Note: the PDK is modified. The flow below ran on IHP SG13G2 with a modified .lib file, in which the cells' delays, pin capacitances and power were randomly rescaled. The results are therefore not those of the original IHP SG13G2. The other PDK files (.lef, .gds, wire RC) are unchanged.

## src/rtl/fetch_controller.sv

```systemverilog
// Instruction fetch sequencer: owns the PC, drives the memory read port, and holds one fetched word for decode.
// Optional macro FETCH_ZERO_HALT_EN: an all-zero fetched word ends the program (state DONE).
module fetch_controller #(
    parameter int          ADDR_WIDTH = 9,
    parameter int          DATA_WIDTH = 24,
    parameter int unsigned RESET_PC   = 0
) (
    input  logic                  clk,
    input  logic                  rst,
    output logic [ADDR_WIDTH-1:0] readAddr,
    input  logic [DATA_WIDTH-1:0] readData,
    input  logic                  run,
    input  logic                  stop,
    input  logic                  branchValid,
    input  logic [ADDR_WIDTH-1:0] branchTarget,
    output logic                  instValid,
    input  logic                  instReady,
    output logic [DATA_WIDTH-1:0] instOut,
    output logic [ADDR_WIDTH-1:0] instPc,
    output logic                  done
);

    localparam logic [ADDR_WIDTH-1:0] RESET_PC_A = ADDR_WIDTH'(RESET_PC);

    typedef enum logic [1:0] {
        IDLE = 2'd0,
        RUN  = 2'd1,
        DONE = 2'd2
    } state_t;

    state_t                  state_q, state_d;
    logic [ADDR_WIDTH-1:0]   pc_q, pc_d;
    logic                    vld_q, vld_d;
    logic [DATA_WIDTH-1:0]   inst_q, inst_d;
    logic [ADDR_WIDTH-1:0]   inst_pc_q, inst_pc_d;
    logic                    zero_word;

`ifdef FETCH_ZERO_HALT_EN
    assign zero_word = (readData == '0);
    assign done      = (state_q == DONE);
`else
    assign zero_word = 1'b0;
    assign done      = 1'b0;
`endif

    assign readAddr  = pc_q;
    assign instValid = vld_q;
    assign instOut   = inst_q;
    assign instPc    = inst_pc_q;

    always_ff @(posedge clk) begin
        if (rst) begin
            state_q   <= IDLE;
            pc_q      <= RESET_PC_A;
            vld_q     <= 1'b0;
            inst_q    <= '0;
            inst_pc_q <= '0;
        end else begin
            state_q   <= state_d;
            pc_q      <= pc_d;
            vld_q     <= vld_d;
            inst_q    <= inst_d;
            inst_pc_q <= inst_pc_d;
        end
    end

    always_comb begin
        state_d   = state_q;
        pc_d      = pc_q;
        vld_d     = vld_q;
        inst_d    = inst_q;
        inst_pc_d = inst_pc_q;
        if (stop) begin
            state_d = IDLE;
            vld_d   = 1'b0;
        end else begin
            unique case (state_q)
                IDLE: begin
                    if (branchValid) begin
                        pc_d = branchTarget;
                    end else if (run) begin
                        state_d = RUN;
                    end
                end
                RUN: begin
                    if (branchValid) begin
                        pc_d  = branchTarget;
                        vld_d = 1'b0;
                    end else if (!vld_q || instReady) begin
                        // A zero word is never loaded; any pending word is being accepted this cycle.
                        if (zero_word) begin
                            state_d = DONE;
                            vld_d   = 1'b0;
                        end else begin
                            inst_d    = readData;
                            inst_pc_d = pc_q;
                            vld_d     = 1'b1;
                            pc_d      = pc_q + ADDR_WIDTH'(1);
                        end
                    end
                end
                DONE: begin
                    if (vld_q && instReady) begin
                        vld_d = 1'b0;
                    end
                    if (branchValid) begin
                        pc_d = branchTarget;
                    end else if (run) begin
                        pc_d    = RESET_PC_A;
                        vld_d   = 1'b0;
                        state_d = RUN;
                    end
                end
                default: state_d = IDLE;
            endcase
        end
    end

endmodule

```

## config.mk

```make
export PLATFORM = ihp-sg13g2
export DESIGN_NAME = fetch_controller
export DESIGN_NICKNAME = d
export VERILOG_FILES = /design/src/rtl/fetch_controller.sv
export SDC_FILE = /design/constraint.sdc
export NUM_CORES = 1
export LEC_CHECK = 0
export BUFFER_PORTS_ARGS = -buffer_cell sg13g2_buf_2
export CAP_MARGIN = 20
export CELL_PAD_IN_SITES_DETAIL_PLACEMENT = 1
export CELL_PAD_IN_SITES_GLOBAL_PLACEMENT = 1
export CORE_MARGIN = 20
export CORE_UTILIZATION = 25
export CTS_BUF_LIST = sg13g2_buf_4
export DETAILED_ROUTE_END_ITERATION = 7
export GPL_TIMING_DRIVEN = 0
export HOLD_SLACK_MARGIN = 0.08
export LIB_FILES = /design/modified/sg13g2_stdcell_typ_1p20V_25C.lib
export PLACE_DENSITY = 0.6
export SYNTH_ARGS = -nofsm -noshare
export SYNTH_HDL_FRONTEND = slang
export SYNTH_SLANG_ARGS = --single-unit
```

## constraint.sdc

```tcl
create_clock -name clk -period 0.8 [get_ports clk]
set_input_delay 0.08 -clock clk [delete_from_list [all_inputs] [get_ports clk]]
set_output_delay 0.08 -clock clk [all_outputs]
set_load 0.02 [all_outputs]
```

## ihp-sg13g2_excerpts/config.mk

```make
# From ihp-sg13g2/config.mk (excerpt)
# A value set with ?= is a default, which the design's own settings replace.
export DONT_USE_CELLS += \
sg13g2_lgcp_1 \
sg13g2_sighold \
sg13g2_slgcp_1 \
sg13g2_dfrbp_2
export IO_PLACER_V ?= Metal2
export IO_PLACER_H ?= Metal3
export CORE_MARGIN ?= 17.5
export PLACE_DENSITY ?= 0.65
export MIN_ROUTING_LAYER    ?= Metal2
export MAX_ROUTING_LAYER    ?= Metal5
```

## ihp-sg13g2_excerpts/tech.lef

```lef
# From ihp-sg13g2/lef/sg13g2_tech.lef (excerpt)
LAYER Metal1
  TYPE ROUTING ;
  DIRECTION HORIZONTAL ;
  PITCH 0.42 ;
  WIDTH 0.16 ;
END Metal1
LAYER Metal2
  TYPE ROUTING ;
  DIRECTION VERTICAL ;
  PITCH 0.48 ;
  WIDTH 0.20 ;
END Metal2
LAYER Metal3
  TYPE ROUTING ;
  DIRECTION HORIZONTAL ;
  PITCH 0.42 ;
  WIDTH 0.20 ;
END Metal3
LAYER Metal4
  TYPE ROUTING ;
  DIRECTION VERTICAL ;
  PITCH 0.48 ;
  WIDTH 0.20 ;
END Metal4
LAYER Metal5
  TYPE ROUTING ;
  DIRECTION HORIZONTAL ;
  PITCH 0.42 ;
  WIDTH 0.20 ;
END Metal5
# From ihp-sg13g2/lef/sg13g2_stdcell.lef (excerpt)
SITE CoreSite
  CLASS CORE ;
  SIZE 0.48 BY 3.78 ;
END CoreSite
```

## ihp-sg13g2_excerpts/setRC.tcl

```tcl
# From ihp-sg13g2/setRC.tcl (excerpt)
# kohm/um and pF/um, for estimates until the routed wires are extracted.
set_layer_rc -layer Metal2 -resistance 2.53519E-03 -capacitance 1.69121E-04
set_layer_rc -layer Metal3 -resistance 1.54329E-03 -capacitance 1.82832E-04
set_layer_rc -layer Metal4 -resistance 6.31424E-04 -capacitance 1.66454E-04
set_layer_rc -layer Metal5 -resistance 6.84051E-04 -capacitance 8.57431E-05
set_wire_rc -signal -resistance 2.07259E-03 -capacitance 1.73072E-04
set_wire_rc -clock -resistance 2.48603E-03 -capacitance 1.44812E-04
```

## ihp-sg13g2_excerpts/modified/cells.lib

```liberty
/* Modified .lib (not the original IHP SG13G2 values) */
/* An excerpt, not the whole library; the values are the modified ones that the flow read. It holds,
   for a selection of cell families, the type with the most instances after synthesis of run 1. Some
   cells of the worst setup path after layout of run 1 are included. Delay tables are given for some
   arcs of that path, cut to the rows and columns near its slews and loads. Of an arc's conditions,
   only those that set its delay on the path are kept. Further tables are examples, with their first
   few index points only. Everything else is left out. */
/* /design/modified/sg13g2_stdcell_typ_1p20V_25C.lib (modified) */
library (sg13g2_stdcell_typ_1p20V_25C) {
  delay_model : table_lookup;
  capacitive_load_unit (1,pf);
  leakage_power_unit : "1pW";
  time_unit : "1ns";
  voltage_unit : "1V";
  input_threshold_pct_fall : 50;
  input_threshold_pct_rise : 50;
  nom_voltage : 1.2;
  output_threshold_pct_fall : 50;
  output_threshold_pct_rise : 50;
  slew_lower_threshold_pct_fall : 20;
  slew_lower_threshold_pct_rise : 20;
  slew_upper_threshold_pct_fall : 80;
  slew_upper_threshold_pct_rise : 80;
  power_lut_template (POWER_7x7ds1) {
    variable_1 : input_transition_time;
    variable_2 : total_output_net_capacitance;
  }
  lu_table_template (TIMING_DELAY_7x7ds1) {
    variable_1 : input_net_transition;
    variable_2 : total_output_net_capacitance;
  }
  power_lut_template (passive_POWER_7x1ds1) {
    variable_1 : input_transition_time;
  }
  cell (sg13g2_a21o_2) {
    area : 14.5152;
    pin (X) {
      direction : "output";
      function : "((A1*A2)+B1)";
      timing () {
        related_pin : "A2";
        timing_sense : positive_unate;
        timing_type : combinational;
        when : "!B1";
        cell_rise (TIMING_DELAY_7x7ds1) {
          index_1 ("0.0186, 0.0966, 0.174");
          index_2 ("0.001, 0.0468");
          values ( \
            "0.0882732, 0.164068", \
            "0.121673, 0.198054", \
            "0.146728, 0.224482" \
          );
        }
      }
    }
    pin (A1) {
      direction : "input";
      capacitance : 0.00263784;
    }
    pin (A2) {
      direction : "input";
      capacitance : 0.00263207;
    }
    pin (B1) {
      direction : "input";
      capacitance : 0.00250116;
    }
  }
  cell (sg13g2_a21oi_2) {
    area : 14.5152;
    cell_leakage_power : 437.287;
    pin (Y) {
      direction : "output";
      function : "!((A1*A2)+B1)";
      internal_power () {
        related_pin : "B1";
        rise_power (POWER_7x7ds1) {
          index_1 ("0.0186, 0.0966");
          index_2 ("0.001, 0.0468, 0.078");
          values ( \
            "0.00832805, 0.010244, 0.0100878", \
            "0.0083023, 0.00941525, 0.00931601" \
          );
        }
      }
    }
    pin (A1) {
      direction : "input";
      capacitance : 0.00528987;
    }
    pin (A2) {
      direction : "input";
      capacitance : 0.00553305;
    }
    pin (B1) {
      direction : "input";
      capacitance : 0.0051325;
    }
  }
  cell (sg13g2_a221oi_1) {
    area : 14.5152;
    pin (Y) {
      direction : "output";
      function : "!((A1*A2)+(B1*B2)+C1)";
      timing () {
        related_pin : "B1";
        timing_sense : negative_unate;
        timing_type : combinational;
        when : "(A1 * !A2 * B2 * !C1)";
        cell_rise (TIMING_DELAY_7x7ds1) {
          index_1 ("0.0186, 0.0966, 0.174");
          index_2 ("0.001, 0.0234");
          values ( \
            "0.0935269, 0.290307", \
            "0.119663, 0.319431", \
            "0.138754, 0.344879" \
          );
        }
      }
    }
    pin (A1) {
      direction : "input";
      capacitance : 0.00269956;
    }
    pin (A2) {
      direction : "input";
      capacitance : 0.00273225;
    }
    pin (B1) {
      direction : "input";
      capacitance : 0.00266132;
    }
    pin (B2) {
      direction : "input";
      capacitance : 0.00274874;
    }
    pin (C1) {
      direction : "input";
      capacitance : 0.00259887;
    }
  }
  cell (sg13g2_and2_1) {
    area : 9.072;
    cell_leakage_power : 247.698;
    pin (X) {
      direction : "output";
      function : "(A*B)";
      timing () {
        related_pin : "A";
        timing_sense : positive_unate;
        timing_type : combinational;
        cell_rise (TIMING_DELAY_7x7ds1) {
          index_1 ("0.0186, 0.0966");
          index_2 ("0.001, 0.0234, 0.039");
          values ( \
            "0.0430934, 0.0878033, 0.11621", \
            "0.0640167, 0.109359, 0.137717" \
          );
        }
      }
    }
    pin (A) {
      direction : "input";
      capacitance : 0.00213575;
    }
    pin (B) {
      direction : "input";
      capacitance : 0.00213034;
    }
  }
  cell (sg13g2_buf_1) {
    area : 7.2576;
    cell_leakage_power : 158.856;
    pin (X) {
      direction : "output";
      function : "A";
    }
    pin (A) {
      direction : "input";
      capacitance : 0.00178808;
    }
  }
  cell (sg13g2_buf_8) {
    area : 23.5872;
    pin (X) {
      direction : "output";
      function : "A";
      timing () {
        related_pin : "A";
        timing_sense : positive_unate;
        timing_type : combinational;
        cell_rise (TIMING_DELAY_7x7ds1) {
          index_1 ("0.0186, 0.0966, 0.174");
          index_2 ("0.001, 0.1872");
          values ( \
            "0.049166, 0.113266", \
            "0.0824371, 0.147572", \
            "0.104083, 0.170945" \
          );
        }
      }
    }
    pin (A) {
      direction : "input";
      capacitance : 0.00676697;
    }
  }
  cell (sg13g2_dfrbpq_1) {
    area : 48.9888;
    cell_leakage_power : 924.034;
    pin (Q) {
      direction : "output";
      function : "IQ";
      timing () {
        related_pin : "CLK";
        timing_sense : non_unate;
        timing_type : rising_edge;
        cell_rise (TIMING_DELAY_7x7ds1) {
          index_1 ("0.0186, 0.0966");
          index_2 ("0.001, 0.0234");
          values ( \
            "0.0890978, 0.126287", \
            "0.110513, 0.14803" \
          );
        }
      }
    }
    pin (CLK) {
      direction : "input";
      capacitance : 0.00310204;
      internal_power () {
        rise_power (passive_POWER_7x1ds1) {
          index_1 ("0.0186, 0.0966, 0.174");
          values ( \
            "0.0132562, 0.0127926, 0.0128243" \
          );
        }
      }
    }
    pin (D) {
      direction : "input";
      capacitance : 0.00158997;
    }
    pin (RESET_B) {
      direction : "input";
      capacitance : 0.00569706;
    }
    ff (IQ,IQN) {
      clear : "RESET_B'";
      clocked_on : "CLK";
      next_state : "D";
    }
  }
  cell (sg13g2_inv_1) {
    area : 5.4432;
    cell_leakage_power : 163.178;
    pin (Y) {
      direction : "output";
      function : "!(A)";
      timing () {
        related_pin : "A";
        timing_sense : negative_unate;
        timing_type : combinational;
        cell_rise (TIMING_DELAY_7x7ds1) {
          index_1 ("0.0186, 0.0966");
          index_2 ("0.001, 0.0234");
          values ( \
            "0.0148066, 0.0611258", \
            "0.02868, 0.0917129" \
          );
        }
      }
    }
    pin (A) {
      direction : "input";
      capacitance : 0.00243733;
    }
  }
  cell (sg13g2_nand2_1) {
    area : 7.2576;
    cell_leakage_power : 110.494;
    pin (Y) {
      direction : "output";
      function : "!(A*B)";
      timing () {
        related_pin : "A";
        timing_sense : negative_unate;
        timing_type : combinational;
        cell_rise (TIMING_DELAY_7x7ds1) {
          index_1 ("0.0186, 0.0966");
          index_2 ("0.001, 0.0234");
          values ( \
            "0.0145395, 0.0555906", \
            "0.0279716, 0.0828883" \
          );
        }
      }
      internal_power () {
        related_pin : "B";
        rise_power (POWER_7x7ds1) {
          index_1 ("0.0186, 0.0966");
          index_2 ("0.001, 0.0234");
          values ( \
            "0.00224424, 0.00241398", \
            "0.00206872, 0.00225736" \
          );
        }
      }
    }
    pin (A) {
      direction : "input";
      capacitance : 0.00236646;
    }
    pin (B) {
      direction : "input";
      capacitance : 0.00244206;
    }
  }
  cell (sg13g2_nor2b_2) {
    area : 12.7008;
    pin (Y) {
      direction : "output";
      function : "!(A+!B_N)";
      timing () {
        related_pin : "B_N";
        timing_sense : positive_unate;
        timing_type : combinational;
        cell_rise (TIMING_DELAY_7x7ds1) {
          index_1 ("0.0186, 0.0966");
          index_2 ("0.001, 0.0468, 0.078");
          values ( \
            "0.0746294, 0.203283, 0.288591", \
            "0.110755, 0.239521, 0.325099" \
          );
        }
      }
    }
    pin (A) {
      direction : "input";
      capacitance : 0.00555822;
    }
    pin (B_N) {
      direction : "input";
      capacitance : 0.00262686;
    }
  }
  cell (sg13g2_nor3_1) {
    area : 9.072;
    cell_leakage_power : 117.904;
    pin (Y) {
      direction : "output";
      function : "!(A+B+C)";
    }
    pin (A) {
      direction : "input";
      capacitance : 0.00295076;
    }
    pin (B) {
      direction : "input";
      capacitance : 0.00296181;
    }
    pin (C) {
      direction : "input";
      capacitance : 0.00284078;
    }
  }
  cell (sg13g2_o21ai_1) {
    area : 9.072;
    cell_leakage_power : 257.079;
    pin (Y) {
      direction : "output";
      function : "!((A1+A2)*B1)";
      timing () {
        related_pin : "B1";
        timing_sense : negative_unate;
        timing_type : combinational;
        when : "(!A1 * A2)";
        cell_fall (TIMING_DELAY_7x7ds1) {
          index_1 ("0.0186, 0.0966, 0.174");
          index_2 ("0.001, 0.0234");
          values ( \
            "0.0219834, 0.0903031", \
            "0.0369495, 0.118732", \
            "0.0448967, 0.143034" \
          );
        }
      }
    }
    pin (A1) {
      direction : "input";
      capacitance : 0.00333783;
    }
    pin (A2) {
      direction : "input";
      capacitance : 0.00330719;
    }
    pin (B1) {
      direction : "input";
      capacitance : 0.00317753;
    }
  }
  cell (sg13g2_tiehi) {
    area : 7.2576;
    cell_leakage_power : 112.068;
    pin (L_HI) {
      direction : "output";
      function : "1";
    }
  }
}
```

Results with the modified .lib:
-- Cells and area after synthesis of run 1, for the excerpt's cell types
- cells by type (cell type ; count ; total area (um^2)):
    dfrbpq_1 ; 44 ; 2155.5
    nand2_1 ; 39 ; 283.0
    a21oi_2 ; 31 ; 450.0
    o21ai_1 ; 13 ; 117.9
    buf_1 ; 9 ; 65.3
    and2_1 ; 7 ; 63.5
    nor3_1 ; 7 ; 63.5
    inv_1 ; 5 ; 27.2
    buf_8 ; 4 ; 94.3
    a221oi_1 ; 2 ; 29.0
    nor2b_2 ; 2 ; 25.4
    a21o_2 ; 1 ; 14.5
    tiehi ; 1 ; 7.3
    types not in the excerpt (17) ; 74 ; 774.7
    total ; 239 ; 4171.3

-- Worst setup path after layout of run 1, arc by arc
With extracted wires. A load is pins plus wire; the timer also models wire resistance, so a delay can differ from the table's value at that load.
- kind: register to register
- launch clock arrival: 0.1900 ns
- arcs (cell type ; timing arc ; edge in and out ; input wire delay (ns) ; input transition (ns) ; load (pF) ; cell delay (ns)):
    dfrbpq_1 ; CLK -> Q ; rise -> rise ; 0.0000 ; 0.0406 ; 0.0224 ; 0.1305
    nor2b_2 ; B_N -> Y ; rise -> rise ; 0.0003 ; 0.0558 ; 0.0116 ; 0.1216
    a21o_2 ; A2 -> X ; rise -> rise ; 0.0002 ; 0.0639 ; 0.0125 ; 0.1267
    buf_8 ; A -> X ; rise -> rise ; 0.0000 ; 0.0414 ; 0.0126 ; 0.0629
    buf_4 ; A -> X ; rise -> rise ; 0.0001 ; 0.0184 ; 0.0438 ; 0.0928
    o21ai_1 ; B1 -> Y ; rise -> fall ; 0.0003 ; 0.0512 ; 0.0042 ; 0.0390
    a221oi_1 ; B1 -> Y ; fall -> rise ; 0.0000 ; 0.0337 ; 0.0019 ; 0.1067
- data arrival time: 0.8711 ns
- required time: 0.9132 ns
- setup slack: 0.0422 ns

Results with the modified .lib:
==> results of run 1 <==
-- layout by cell type (no fill, tap or decap), types with 2 or more instances in the layout --
master and count:
dlygate4sd3_1 29, nand2_2 30, a21o_1 3, a21oi_1 16, nor4_1 2, inv_1 5
nand2_1 39, nor2b_1 2, tiehi 44, and2_1 7, buf_8 4, nor2_1 2
a221oi_1 2, nor3_1 7, buf_2 89, nor2b_2 2, and3_1 2, nand2b_1 3
buf_4 18, dfrbpq_1 44, buf_1 17, a21oi_2 31, nand4_1 3, o21ai_1 13
-- sequential cells by signal, summed over array words and instances, names as in the netlist --
| name | cells |
|---|---|
| state_q | 1 |
| instPc | 9 |
| readAddr | 9 |
| instValid | 1 |
| instOut | 24 |
-- logic make-up (layout without fill, tap and decap cells) --
kind of cell    count (synthesis)  after routing  synth area share
other cells                     2             45           0.00348
simple gates                  104            104             0.232
buf+inv                        23            162            0.0570
flops                          44             44             0.517
compound gates                 66             66             0.191
-- worst max-delay path by stage --
stage	endpoint	slack [ps]	depth (start not counted)
finish	readAddr[6]	40	6
floorplan	instPc[5]	160	5
detailed placement	instPc[0]	-230	7
CTS	instOut[2]	10	7
global placement	instPc[1]	-20	6
global route	instOut[4]	-3	6
-- worst register-to-register path: stages, from the launching register on --
cell and delay [ps]:
dfrbpq_1 130, nor2b_2 120, a21o_2 130, buf_8 60, buf_4 90, o21ai_1 40
a221oi_1 110
-- synthesized netlist by cell type --
library cell  instances
nand2_2              30
nor2b_2               2
nor3_2                1
a21oi_1              16
nor2_1                2
nand4_1               3
buf_2                 4
dfrbpq_1             44
buf_8                 4
tiehi                 1
nand2b_1              3
nor3_1                7
and3_1                2
nand2b_2              1
nand2_1              39
and4_1                1
a221oi_1              2
o21ai_1              13
a21oi_2              31
inv_1                 5
buf_4                 1
nand3b_1              1
tielo                 1
nor4_1                2
buf_1                 9
a21o_2                1
nor2b_1               2
and2_1                7
nand3_1               1
a21o_1                3
-- report_power, final --
group,internal [W],switching [W]
logic,0.000280,0.000182
clock network,0.000791,0.000557
registers,0.00362,0.0000316
total,0.00469,0.000771
-- per-stage QoR --
stage                     utilization  TNS (ps)  instances
after global placement          0.325      -406        362
after global routing            0.376     -8.01        421
after detailed placement        0.331     -5470        376
after CTS                       0.375         0        421
after floorplan                     -         0        282
final                           0.376         0        421
-- final cells by class --
cell class,count,area [um2]
inverters,5,27.2
fillers,1167,10000
clock buffers,13,189
flip-flops and latches,44,2160
tie cells,45,327
plain buffers,17,203
multi-input cells,170,1760
repair buffers,127,1370
-- metal layers --
metal	up-vias	wire length, um	GRT usage
Metal1	1153	-	-
Metal2	939	6010	0.133
Metal3	2	4960	0.0837
Metal4	0	5	0
Metal5	-	0	0
-- repair_timing --
action	CTS	global route
setup endpoints to repair	27	26
hold buffers	29	0
gates resized for setup	7	4
setup buffers	3	1
pin swaps	1	0
endpoints found under the hold margin	28	0
==> metrics.md, run 1 <==
| Metric | Value |
|---|---|
| Result of the run | completed |
| CTS clk-pin slew, worst paths | 40 ps |
| DRT iter0 DRCs | 57 |
| Post-Route WL | 11000 um |
| R2R Path Start | state_q[0] |
| Achievable Freq | 1.32 GHz |
| Htree depth | 3 |
| Grt ovf | 0 |
| Max Cap Viol | 0 |
| Gate Count Post-Synth | 239 |
| Clk sinks | 44 |
| Largest net degree at the start of global routing | 9 |
| Final Critical Period | 758 ps |
| Power per cell area | 906 nW/um2 |
| Row cnt | 33 |
| FF-to-FF path depth | 6 |
| Worst setup margin | 42.1 ps |
| Endpoints failing hold | 0 |
| Crit-path cells | nor2b_2 > a21o_2 > buf_8 > buf_4 > o21ai_1 > a221oi_1 |
| Worst skew pair latency | 200 ps |
| Hold path start | branchTarget[6] |
| Netlist Area Pre-Place | 4170 um2 |
| Final RePlAce weighted congestion | 0.523 |
| Setup Skew | 6.51 ps |
| CP required | 910 ps |
| Hpwl dp | 8410 um |
| Die width | 169 um |
| Worst setup path start | state_q[0] |
| Post-synthesis cell type count | 30 |
| Post-layout total power | 0.00546 W |
| Vias | 2094 |
| Area leader, netlist | dfrbpq_1 |
| Max-slew violation count | 0 |
| Setup slack at placement | -232 ps |
| Crit path launch type | flip-flop |
| Final nets | 458 |
| Leak pwr | 1170 nW |
| Crit Path Max Fanout | 8 |
| Vias/cell | 4.97 |
| Synth top area share | 0.517 |
| RSZ-0062 raised after global routing | true |
| Worst Hold Depth | 3 |
| Synth warn | 1 |
| Final instance area | 6030 um2 |
| CTS tree | built |
| CP top delay family | compound AO/OA/AOI/OAI gates |
| Share of layout cells above drive strength 1 | 0.420 |
| Register area share after synthesis | 0.517 |
| Initial Util | 0.260 |
| Antenna violations before repair | 0 |
| CTS max path bufs | 2 |
| Worst reg2reg setup slack | 40 ps |
| Final ANT Viol Nets | 0 |
| Vias in the first global route | 2344 |
| All-Layer GR Usage | 0.0527 |
| Taps Inserted | 0 |
| First-pass GRT wire length | 16600 um |
| Num CTS Buffers | 9 |
| CTS root buf | buf_4 |
| Synth Area per Inst | 17.5 um2 |
| Hold slack | 93.8 ps |
| Post-synthesis register bit count | 44 |
| DRC Markers | 0 |
| Placed cell areas | 5310 um2 |
| Hold EP | readAddr[6] |
| Area contributors post-synth | dfrbpq_1 52%, a21oi_2 11%, nand2_2 7.8% |
| PortBufs | 80 |
| Placeable Area | 16000 um2 |
| Setup crit end kind | flip-flop |
| Crit path kind | flip-flop to flip-flop |
| Fin crit share | 0.947 |
| Final setup viols | 0 |
| Slowest stage delay, CP | 130 ps |
| Worst slew margin | 0.912 |
| R2r endpoint | readAddr[6] |
| Diodes inserted | 0 |
| Die area | 28600 um2 |
| CP Data Arrival Time | 870 ps |
| Peak supply drop | 12.4 mV |
| DIE HEIGHT | 169 um |
| I/O pin count | 83 |
| Area Growth Syn to Fin | 44.6% |
| Max-fanout violation count | 0 |
| CP max stage cell | dfrbpq_1 |
| WP buf/inv | 2 |
| Drt first pass iters | 4 |
| WL/cell | 26.1 um |
| Least-Margin Pin Slew | 219 ps |
| Worst Hold Class | input port to flip-flop |
Power figures use the tool's default switching activity.
==> run 2, diff against run 1 <==
--- a/config.mk
+++ b/config.mk
@@ -10,13 +10,14 @@
 export CELL_PAD_IN_SITES_DETAIL_PLACEMENT = 1
 export CELL_PAD_IN_SITES_GLOBAL_PLACEMENT = 1
 export CORE_MARGIN = 20
-export CORE_UTILIZATION = 25
+export CORE_UTILIZATION = 37
 export CTS_BUF_LIST = sg13g2_buf_4
 export DETAILED_ROUTE_END_ITERATION = 7
 export GPL_TIMING_DRIVEN = 0
 export HOLD_SLACK_MARGIN = 0.08
 export LIB_FILES = /design/modified/sg13g2_stdcell_typ_1p20V_25C.lib
-export PLACE_DENSITY = 0.6
+export PLACE_DENSITY = 0.85
+export REMOVE_ABC_BUFFERS = 1
 export SYNTH_ARGS = -nofsm -noshare
 export SYNTH_HDL_FRONTEND = slang
 export SYNTH_SLANG_ARGS = --single-unit
Results with the modified .lib:
==> run 2 against run 1 <==
  * Die area down 25%
  * First-iteration DRC count up 32%
  * Via count up 1.3%
  * Clock skew down 2.1 ps
  * Sequential power about the same
  * Combinational power about the same
  * Critical endpoint is now state_q[0]
  * Highest routed layer unchanged
==> metrics.md, run 2 (synthesized netlist as in run 1, its figures left out) <==
| Metric | Value |
|---|---|
| CTS clk-pin slew, worst paths | 40 ps (about the same) |
| Placeable Area | 10800 um2 (-33%) |
| Crit Path Max Fanout | 1 (-7) |
| Htree depth | 3 (unchanged) |
| Worst slew margin | 0.911 (-0.00136) |
| Max Cap Viol | 0 (unchanged) |
| Post-layout total power | 0.00543 W (-0.56%) |
| Die area | 21400 um2 (-25%) |
| Setup crit end kind | flip-flop |
| Hold path start | branchTarget[1] |
| Max-fanout violation count | 0 (unchanged) |
| Antenna violations before repair | 0 (unchanged) |
| Vias/cell | 5.16 (+3.8%) |
| R2R Path Start | state_q[0] |
| Setup Skew | 4.43 ps (-2.09 ps) |
| Taps Inserted | 0 (unchanged) |
| Row cnt | 27 (-18%) |
| Worst setup margin | 26.2 ps (-15.9 ps) |
| Area Growth Syn to Fin | 43.8% |
| First-pass GRT wire length | 16700 um (+0.95%) |
| I/O pin count | 83 (unchanged) |
| Crit path launch type | input port |
| Largest net degree at the start of global routing | 9 (unchanged) |
| Die width | 146 um (-14%) |
| Routed length on Metal4 | 17 um (+240%) |
| Num CTS Buffers | 9 (unchanged) |
| Routed Metal3 length | 5100 um (+2.8%) |
| Leak pwr | 555 nW (-53%) |
| Final nets | 448 (-2.2%) |
| Endpoints failing hold | 0 (unchanged) |
| Worst Hold Depth | 4 (+1) |
| FF-to-FF path depth | 8 (+2) |
| Number of flip-flops in the largest register | 24 (unchanged) |
| Vias | 2122 (+1.3%) |
| Result of the run | completed |
| Worst reg2reg setup slack | 50 ps (about the same) |
| Setup slack at placement | -457 ps (-225 ps) |
| R2r endpoint | instOut[19] |
| Share of layout cells above drive strength 1 | 0.426 (+0.00536) |
| Drt first pass iters | 4 (unchanged) |
| Hpwl dp | 7750 um (-7.9%) |
| Initial Util | 0.387 (+0.127) |
| Metal2 Routed Length | 5960 um (-0.93%) |
| PortBufs | 81 (+1.3%) |
| Achievable Freq | 1.29 GHz (-2.1%) |
| Commonest non-fill, non-tap cell in the layout | buf_2 |
| RSZ-0062 raised after global routing | true |
| Vias in the first global route | 2364 (+0.85%) |
| Worst skew pair latency | 190 ps (about the same) |
| Crit path kind | input port to flip-flop |
| WL/cell | 26.9 um (+3.3%) |
| Worst Hold Class | input port to flip-flop |
| Power per cell area | 906 nW/um2 (about the same) |
| Final RePlAce weighted congestion | 0.541 (+3.6%) |
| Diodes inserted | 0 (unchanged) |
| Final instance area | 6000 um2 (-0.57%) |
| DRT iter0 DRCs | 75 (+32%) |
| Final Util | 0.557 (+0.181) |
| Clk sinks | 44 (unchanged) |
| CTS max path bufs | 2 (unchanged) |
| Final setup viols | 0 (unchanged) |
| Fin crit share | 0.967 (+0.0199) |
| Placed cell areas | 5170 um2 (-2.7%) |
| Hold slack | 110 ps (+16.3 ps) |
| CTS tree | built |
| Final ANT Viol Nets | 0 (unchanged) |
| Final Critical Period | 774 ps (+15.9 ps) |
| CP Data Arrival Time | 890 ps (+20 ps) |
| DIE HEIGHT | 146 um (-14%) |
| CTS root buf | buf_4 |
| All-Layer GR Usage | 0.0710 (+0.0183) |
| CP required | 920 ps (about the same) |
| DRC Markers | 0 (unchanged) |
| Hold EP | readAddr[1] |
| Least-Margin Pin Slew | 223 ps (+3.41 ps) |
| Peak supply drop | 13.8 mV (+11%) |
| Max-slew violation count | 0 (unchanged) |
| Commonest non-fill, non-tap cells in the layout | 86 x buf_2, 44 x tiehi, 43 x dfrbpq_1 |
| Grt ovf | 0 (unchanged) |
| Post-Route WL | 11100 um (+0.86%) |
[run 2: cell types whose count changed in the layout (fill, tap and decap cells not counted), sizes merged]
cell | before | now
buf | 128 | 118
[run 2: final cells by class]
cell class	instances	area [um2]
Clock buffer	13	189
Fill cell	721	4780
Inverter	5	27.2
Multi-Input combinational cell	170	1780
Sequential cell	44	2160
Tie cell	45	327
Timing Repair Buffer	134	1520
[run 2: critical path, cell delays in order]
cell and delay (ps):
dlygate4sd3_1 300, buf_2 60, a21oi_1 50, dlygate4sd3_1 330, nor3_1 70
[run 2: how the worst max path moves through the flow]
stage | start | endpoint | slack (ps) | depth (start not counted)
6_report | run | state_q[0] | 30 | 5
5_1_grt | state_q[0] | instOut[19] | -7 | 8
4_1_cts | state_q[0] | instOut[7] | 9 | 8
3_5_place_dp | branchValid | instOut[6] | -460 | 9
3_3_place_gp | branchValid | instOut[7] | -870 | 5
2_1_floorplan | state_q[0] | instOut[5] | -390 | 4
[run 2: timing repair]
| item | in CTS | in global routing |
|---|---|---|
| hold buffers | 29 | 0 |
| gates cloned | 0 | 0 |
| endpoints found under the hold margin | 28 | 0 |
| setup buffers | 2 | 0 |
| pin swaps | 1 | 2 |
| endpoints found under the setup margin | 34 | 22 |
| resized for setup | 19 | 10 |
[run 2: where the power goes]
| group | total (W) | switching, W | internal [W] |
|---|---|---|---|
| clock network | 0.00132 | 0.000526 | 0.000790 |
| logic | 0.000463 | 0.000188 | 0.000275 |
| registers | 0.00365 | 0.0000310 | 0.00362 |
[run 2: per-layer routing]
layer	vias to the layer above	GRT usage	part of all wire
Metal1	1137	-	-
Metal2	977	0.174	0.54
Metal3	8	0.117	0.46
Metal4	0	0	0.0015
Metal5	-	0	0
[run 2: metrics by stage]
step                std cells  TNS, ps
global placement          345   -28170
global route              411    -6.69
floorplan                 264   -12460
finish                    411        0
CTS                       411        0
detailed placement        367    -9890
==> run 3, diff against run 2 <==
--- a/config.mk
+++ b/config.mk
@@ -17,6 +17,7 @@
 export HOLD_SLACK_MARGIN = 0.08
 export LIB_FILES = /design/modified/sg13g2_stdcell_typ_1p20V_25C.lib
 export PLACE_DENSITY = 0.85
+export RECOVER_POWER = 50
 export REMOVE_ABC_BUFFERS = 1
 export SYNTH_ARGS = -nofsm -noshare
 export SYNTH_HDL_FRONTEND = slang
Results with the modified .lib:
==> run 3 against run 2 <==
  * Wire length decreased by 0.18%
  * Flip-flop and latch count unchanged
  * Power decreased by 0.21%
  * Fmax about the same
  * Via count decreased by 0.52%
  * Highest routed layer unchanged
==> metrics.md, run 3 (synthesized netlist as in run 1, its figures left out) <==
| Metric | Value |
|---|---|
| Crit Path Max Fanout | 1 (unchanged) |
| Vias/cell | 5.14 (-0.52%) |
| All-Layer GR Usage | 0.0710 (unchanged) |
| Setup slack at placement | -457 ps (unchanged) |
| Setup TNS | 0 ps (unchanged) |
| I/O pin count | 83 (unchanged) |
| Least-Margin Pin Slew | 224 ps (+1.00 ps) |
| Worst setup margin | 26.0 ps (-0.205 ps) |
| Initial Util | 0.387 (unchanged) |
| Die width | 146 um (unchanged) |
| Setup crit end kind | flip-flop |
| Row cnt | 27 (unchanged) |
| Most used cell, CP | dlygate4sd3_1 |
| NetSw | 0.000742 W (-0.41%) |
| DRC Markers | 0 (unchanged) |
| Vias | 2111 (-0.52%) |
| Number of flip-flops in the largest register | 24 (unchanged) |
| Taps Inserted | 0 (unchanged) |
| Max-fanout violation count | 0 (unchanged) |
| Sequential power share | 0.674 (about the same) |
| WP buf/inv | 3 (unchanged) |
| Routed Metal3 length | 5050 um (-1.0%) |
| Crit path launch type | input port |
| Post-Route WL | 11100 um (-0.18%) |
| Placed cell areas | 5170 um2 (unchanged) |
| Result of the run | completed |
| Die area | 21400 um2 (unchanged) |
| Hpwl dp | 7750 um (unchanged) |
| Achievable Freq | 1.29 GHz (about the same) |
| Final RePlAce weighted congestion | 0.541 (unchanged) |
| DRT iter0 DRCs | 78 (+4.0%) |
| DIE HEIGHT | 146 um (unchanged) |
| Routed length on Metal4 | 19 um (+12%) |
| Leak pwr | 554 nW (-0.11%) |
| CTS clk-pin slew, worst paths | 40 ps (about the same) |
| Max Cap Viol | 0 (unchanged) |
| Final nets | 448 (unchanged) |
| CTS root buf | buf_4 |
| Max-slew violation count | 0 (unchanged) |
| Crit path kind | input port to flip-flop |
| Vias in the first global route | 2364 (unchanged) |
| Worst Hold Class | input port to flip-flop |
| Fin crit share | 0.967 (about the same) |
| Final setup viols | 0 (unchanged) |
| Largest net degree at the start of global routing | 9 (unchanged) |
| Num CTS Buffers | 9 (unchanged) |
| CP top delay family | buffers and inverters |
| Grt ovf | 0 (unchanged) |
| Htree depth | 3 (unchanged) |
| Commonest non-fill, non-tap cells in the layout | 53 x buf_1, 45 x buf_2, 44 x tiehi |
| Post-layout total power | 0.00542 W (-0.21%) |
| CTS max path bufs | 2 (unchanged) |
| WL/cell | 26.9 um (-0.18%) |
| Peak supply drop | 17.9 mV (+30%) |
| RSZ-0062 raised after global routing | true |
| CTS tree | built |
| Worst skew pair latency | 190 ps (about the same) |
| Drt first pass iters | 4 (unchanged) |
| Combinational power share | 0.084 (about the same) |
| Endpoints failing hold | 0 (unchanged) |
| Placeable Area | 10800 um2 (unchanged) |
| CP max stage cell | dlygate4sd3_1 |
| Worst slew margin | 0.911 (about the same) |
| Diodes inserted | 0 (unchanged) |
| CP required | 920 ps (about the same) |
| Crit-path cells | dlygate4sd3_1 > buf_2 > a21oi_1 > dlygate4sd3_1 > nor3_1 |
| Power per cell area | 915 nW/um2 (+1.0%) |
| CP Data Arrival Time | 890 ps (about the same) |
| Sw Ratio | 0.137 (-0.000278) |
| Area Growth Syn to Fin | 42.0% |
| Clk sinks | 44 (unchanged) |
| Metal2 Routed Length | 5990 um (+0.50%) |
| Slowest stage delay, CP | 330 ps (about the same) |
| Internal power | 0.00468 W (-0.18%) |
| Commonest non-fill, non-tap cell in the layout | buf_1 |
| Share of layout cells above drive strength 1 | 0.326 (-0.0998) |
| Clock network fraction of total power | 0.242 (about the same) |
| First-pass GRT wire length | 16700 um (unchanged) |
| Setup Skew | 4.06 ps (-0.370 ps) |
| PortBufs | 81 (unchanged) |
| Final instance area | 5920 um2 (-1.2%) |
| Final Critical Period | 774 ps (+0.205 ps) |
| Final ANT Viol Nets | 0 (unchanged) |
| Antenna violations before repair | 0 (unchanged) |
## run 3: tightest hold or removal path: cells and delay by family
| kind | cells | cell delay (ps) |
|---|---|---|
| buf+inv | 1 | 50 |
| compound gates | 2 | 110 |
| simple gates | 1 | 40 |
## run 3: what timing repair did
| item | CTS | global route |
|---|---|---|
| hold buffers | 29 | 0 |
| endpoints found under the hold margin | 28 | 0 |
| pin swaps | 1 | 2 |
| setup buffers | 2 | 0 |
| endpoints found under the setup margin | 34 | 22 |
| resized for setup | 19 | 10 |
## run 3: cell type report
class / count / area (um2)
Inverter: 5 / 27.2
Fill cell: 743 / 4850
Sequential cell: 44 / 2160
Tie cell: 45 / 327
Clock buffer: 13 / 189
Multi-Input combinational cell: 170 / 1780
Timing Repair Buffer: 134 / 1440
## run 3: layer usage
layer   vias to the layer above  GRT usage  share of wire
Metal5                        -          0              0
Metal4                        0          0         0.0017
Metal3                        8      0.117           0.46
Metal2                      969      0.174           0.54
Metal1                     1134          -              -
## run 3: path summary, 6_finish.rpt
check	start	end	slack (ps)	cells past startpoint
setup / recovery	run	state_q[0]	30	5
hold reg to reg	instPc[2]	instPc[2]	190	2
setup reg to reg	state_q[0]	instOut[19]	50	8
hold / removal	branchTarget[5]	readAddr[5]	110	4
## run 3: metrics by stage
stage	hold WS [ps]	std cells	utilization
after CTS	94.5	411	0.550
after global placement	178	345	0.465
after global routing	98.0	411	0.550
final	111	411	0.550
after floorplan	115	264	-
after detailed placement	181	367	0.479
## run 3: power by group through the flow
stage / sequential, W / combinational, W / clock, W
2_1_floorplan: 0.00371 / 0.000117 / 0
5_1_grt: 0.00365 / 0.000488 / 0.00143
4_1_cts: 0.00365 / 0.000446 / 0.00136
6_report: 0.00365 / 0.000454 / 0.00131
3_5_place_dp: 0.00370 / 0.000324 / 0
3_3_place_gp: 0.00370 / 0.000298 / 0
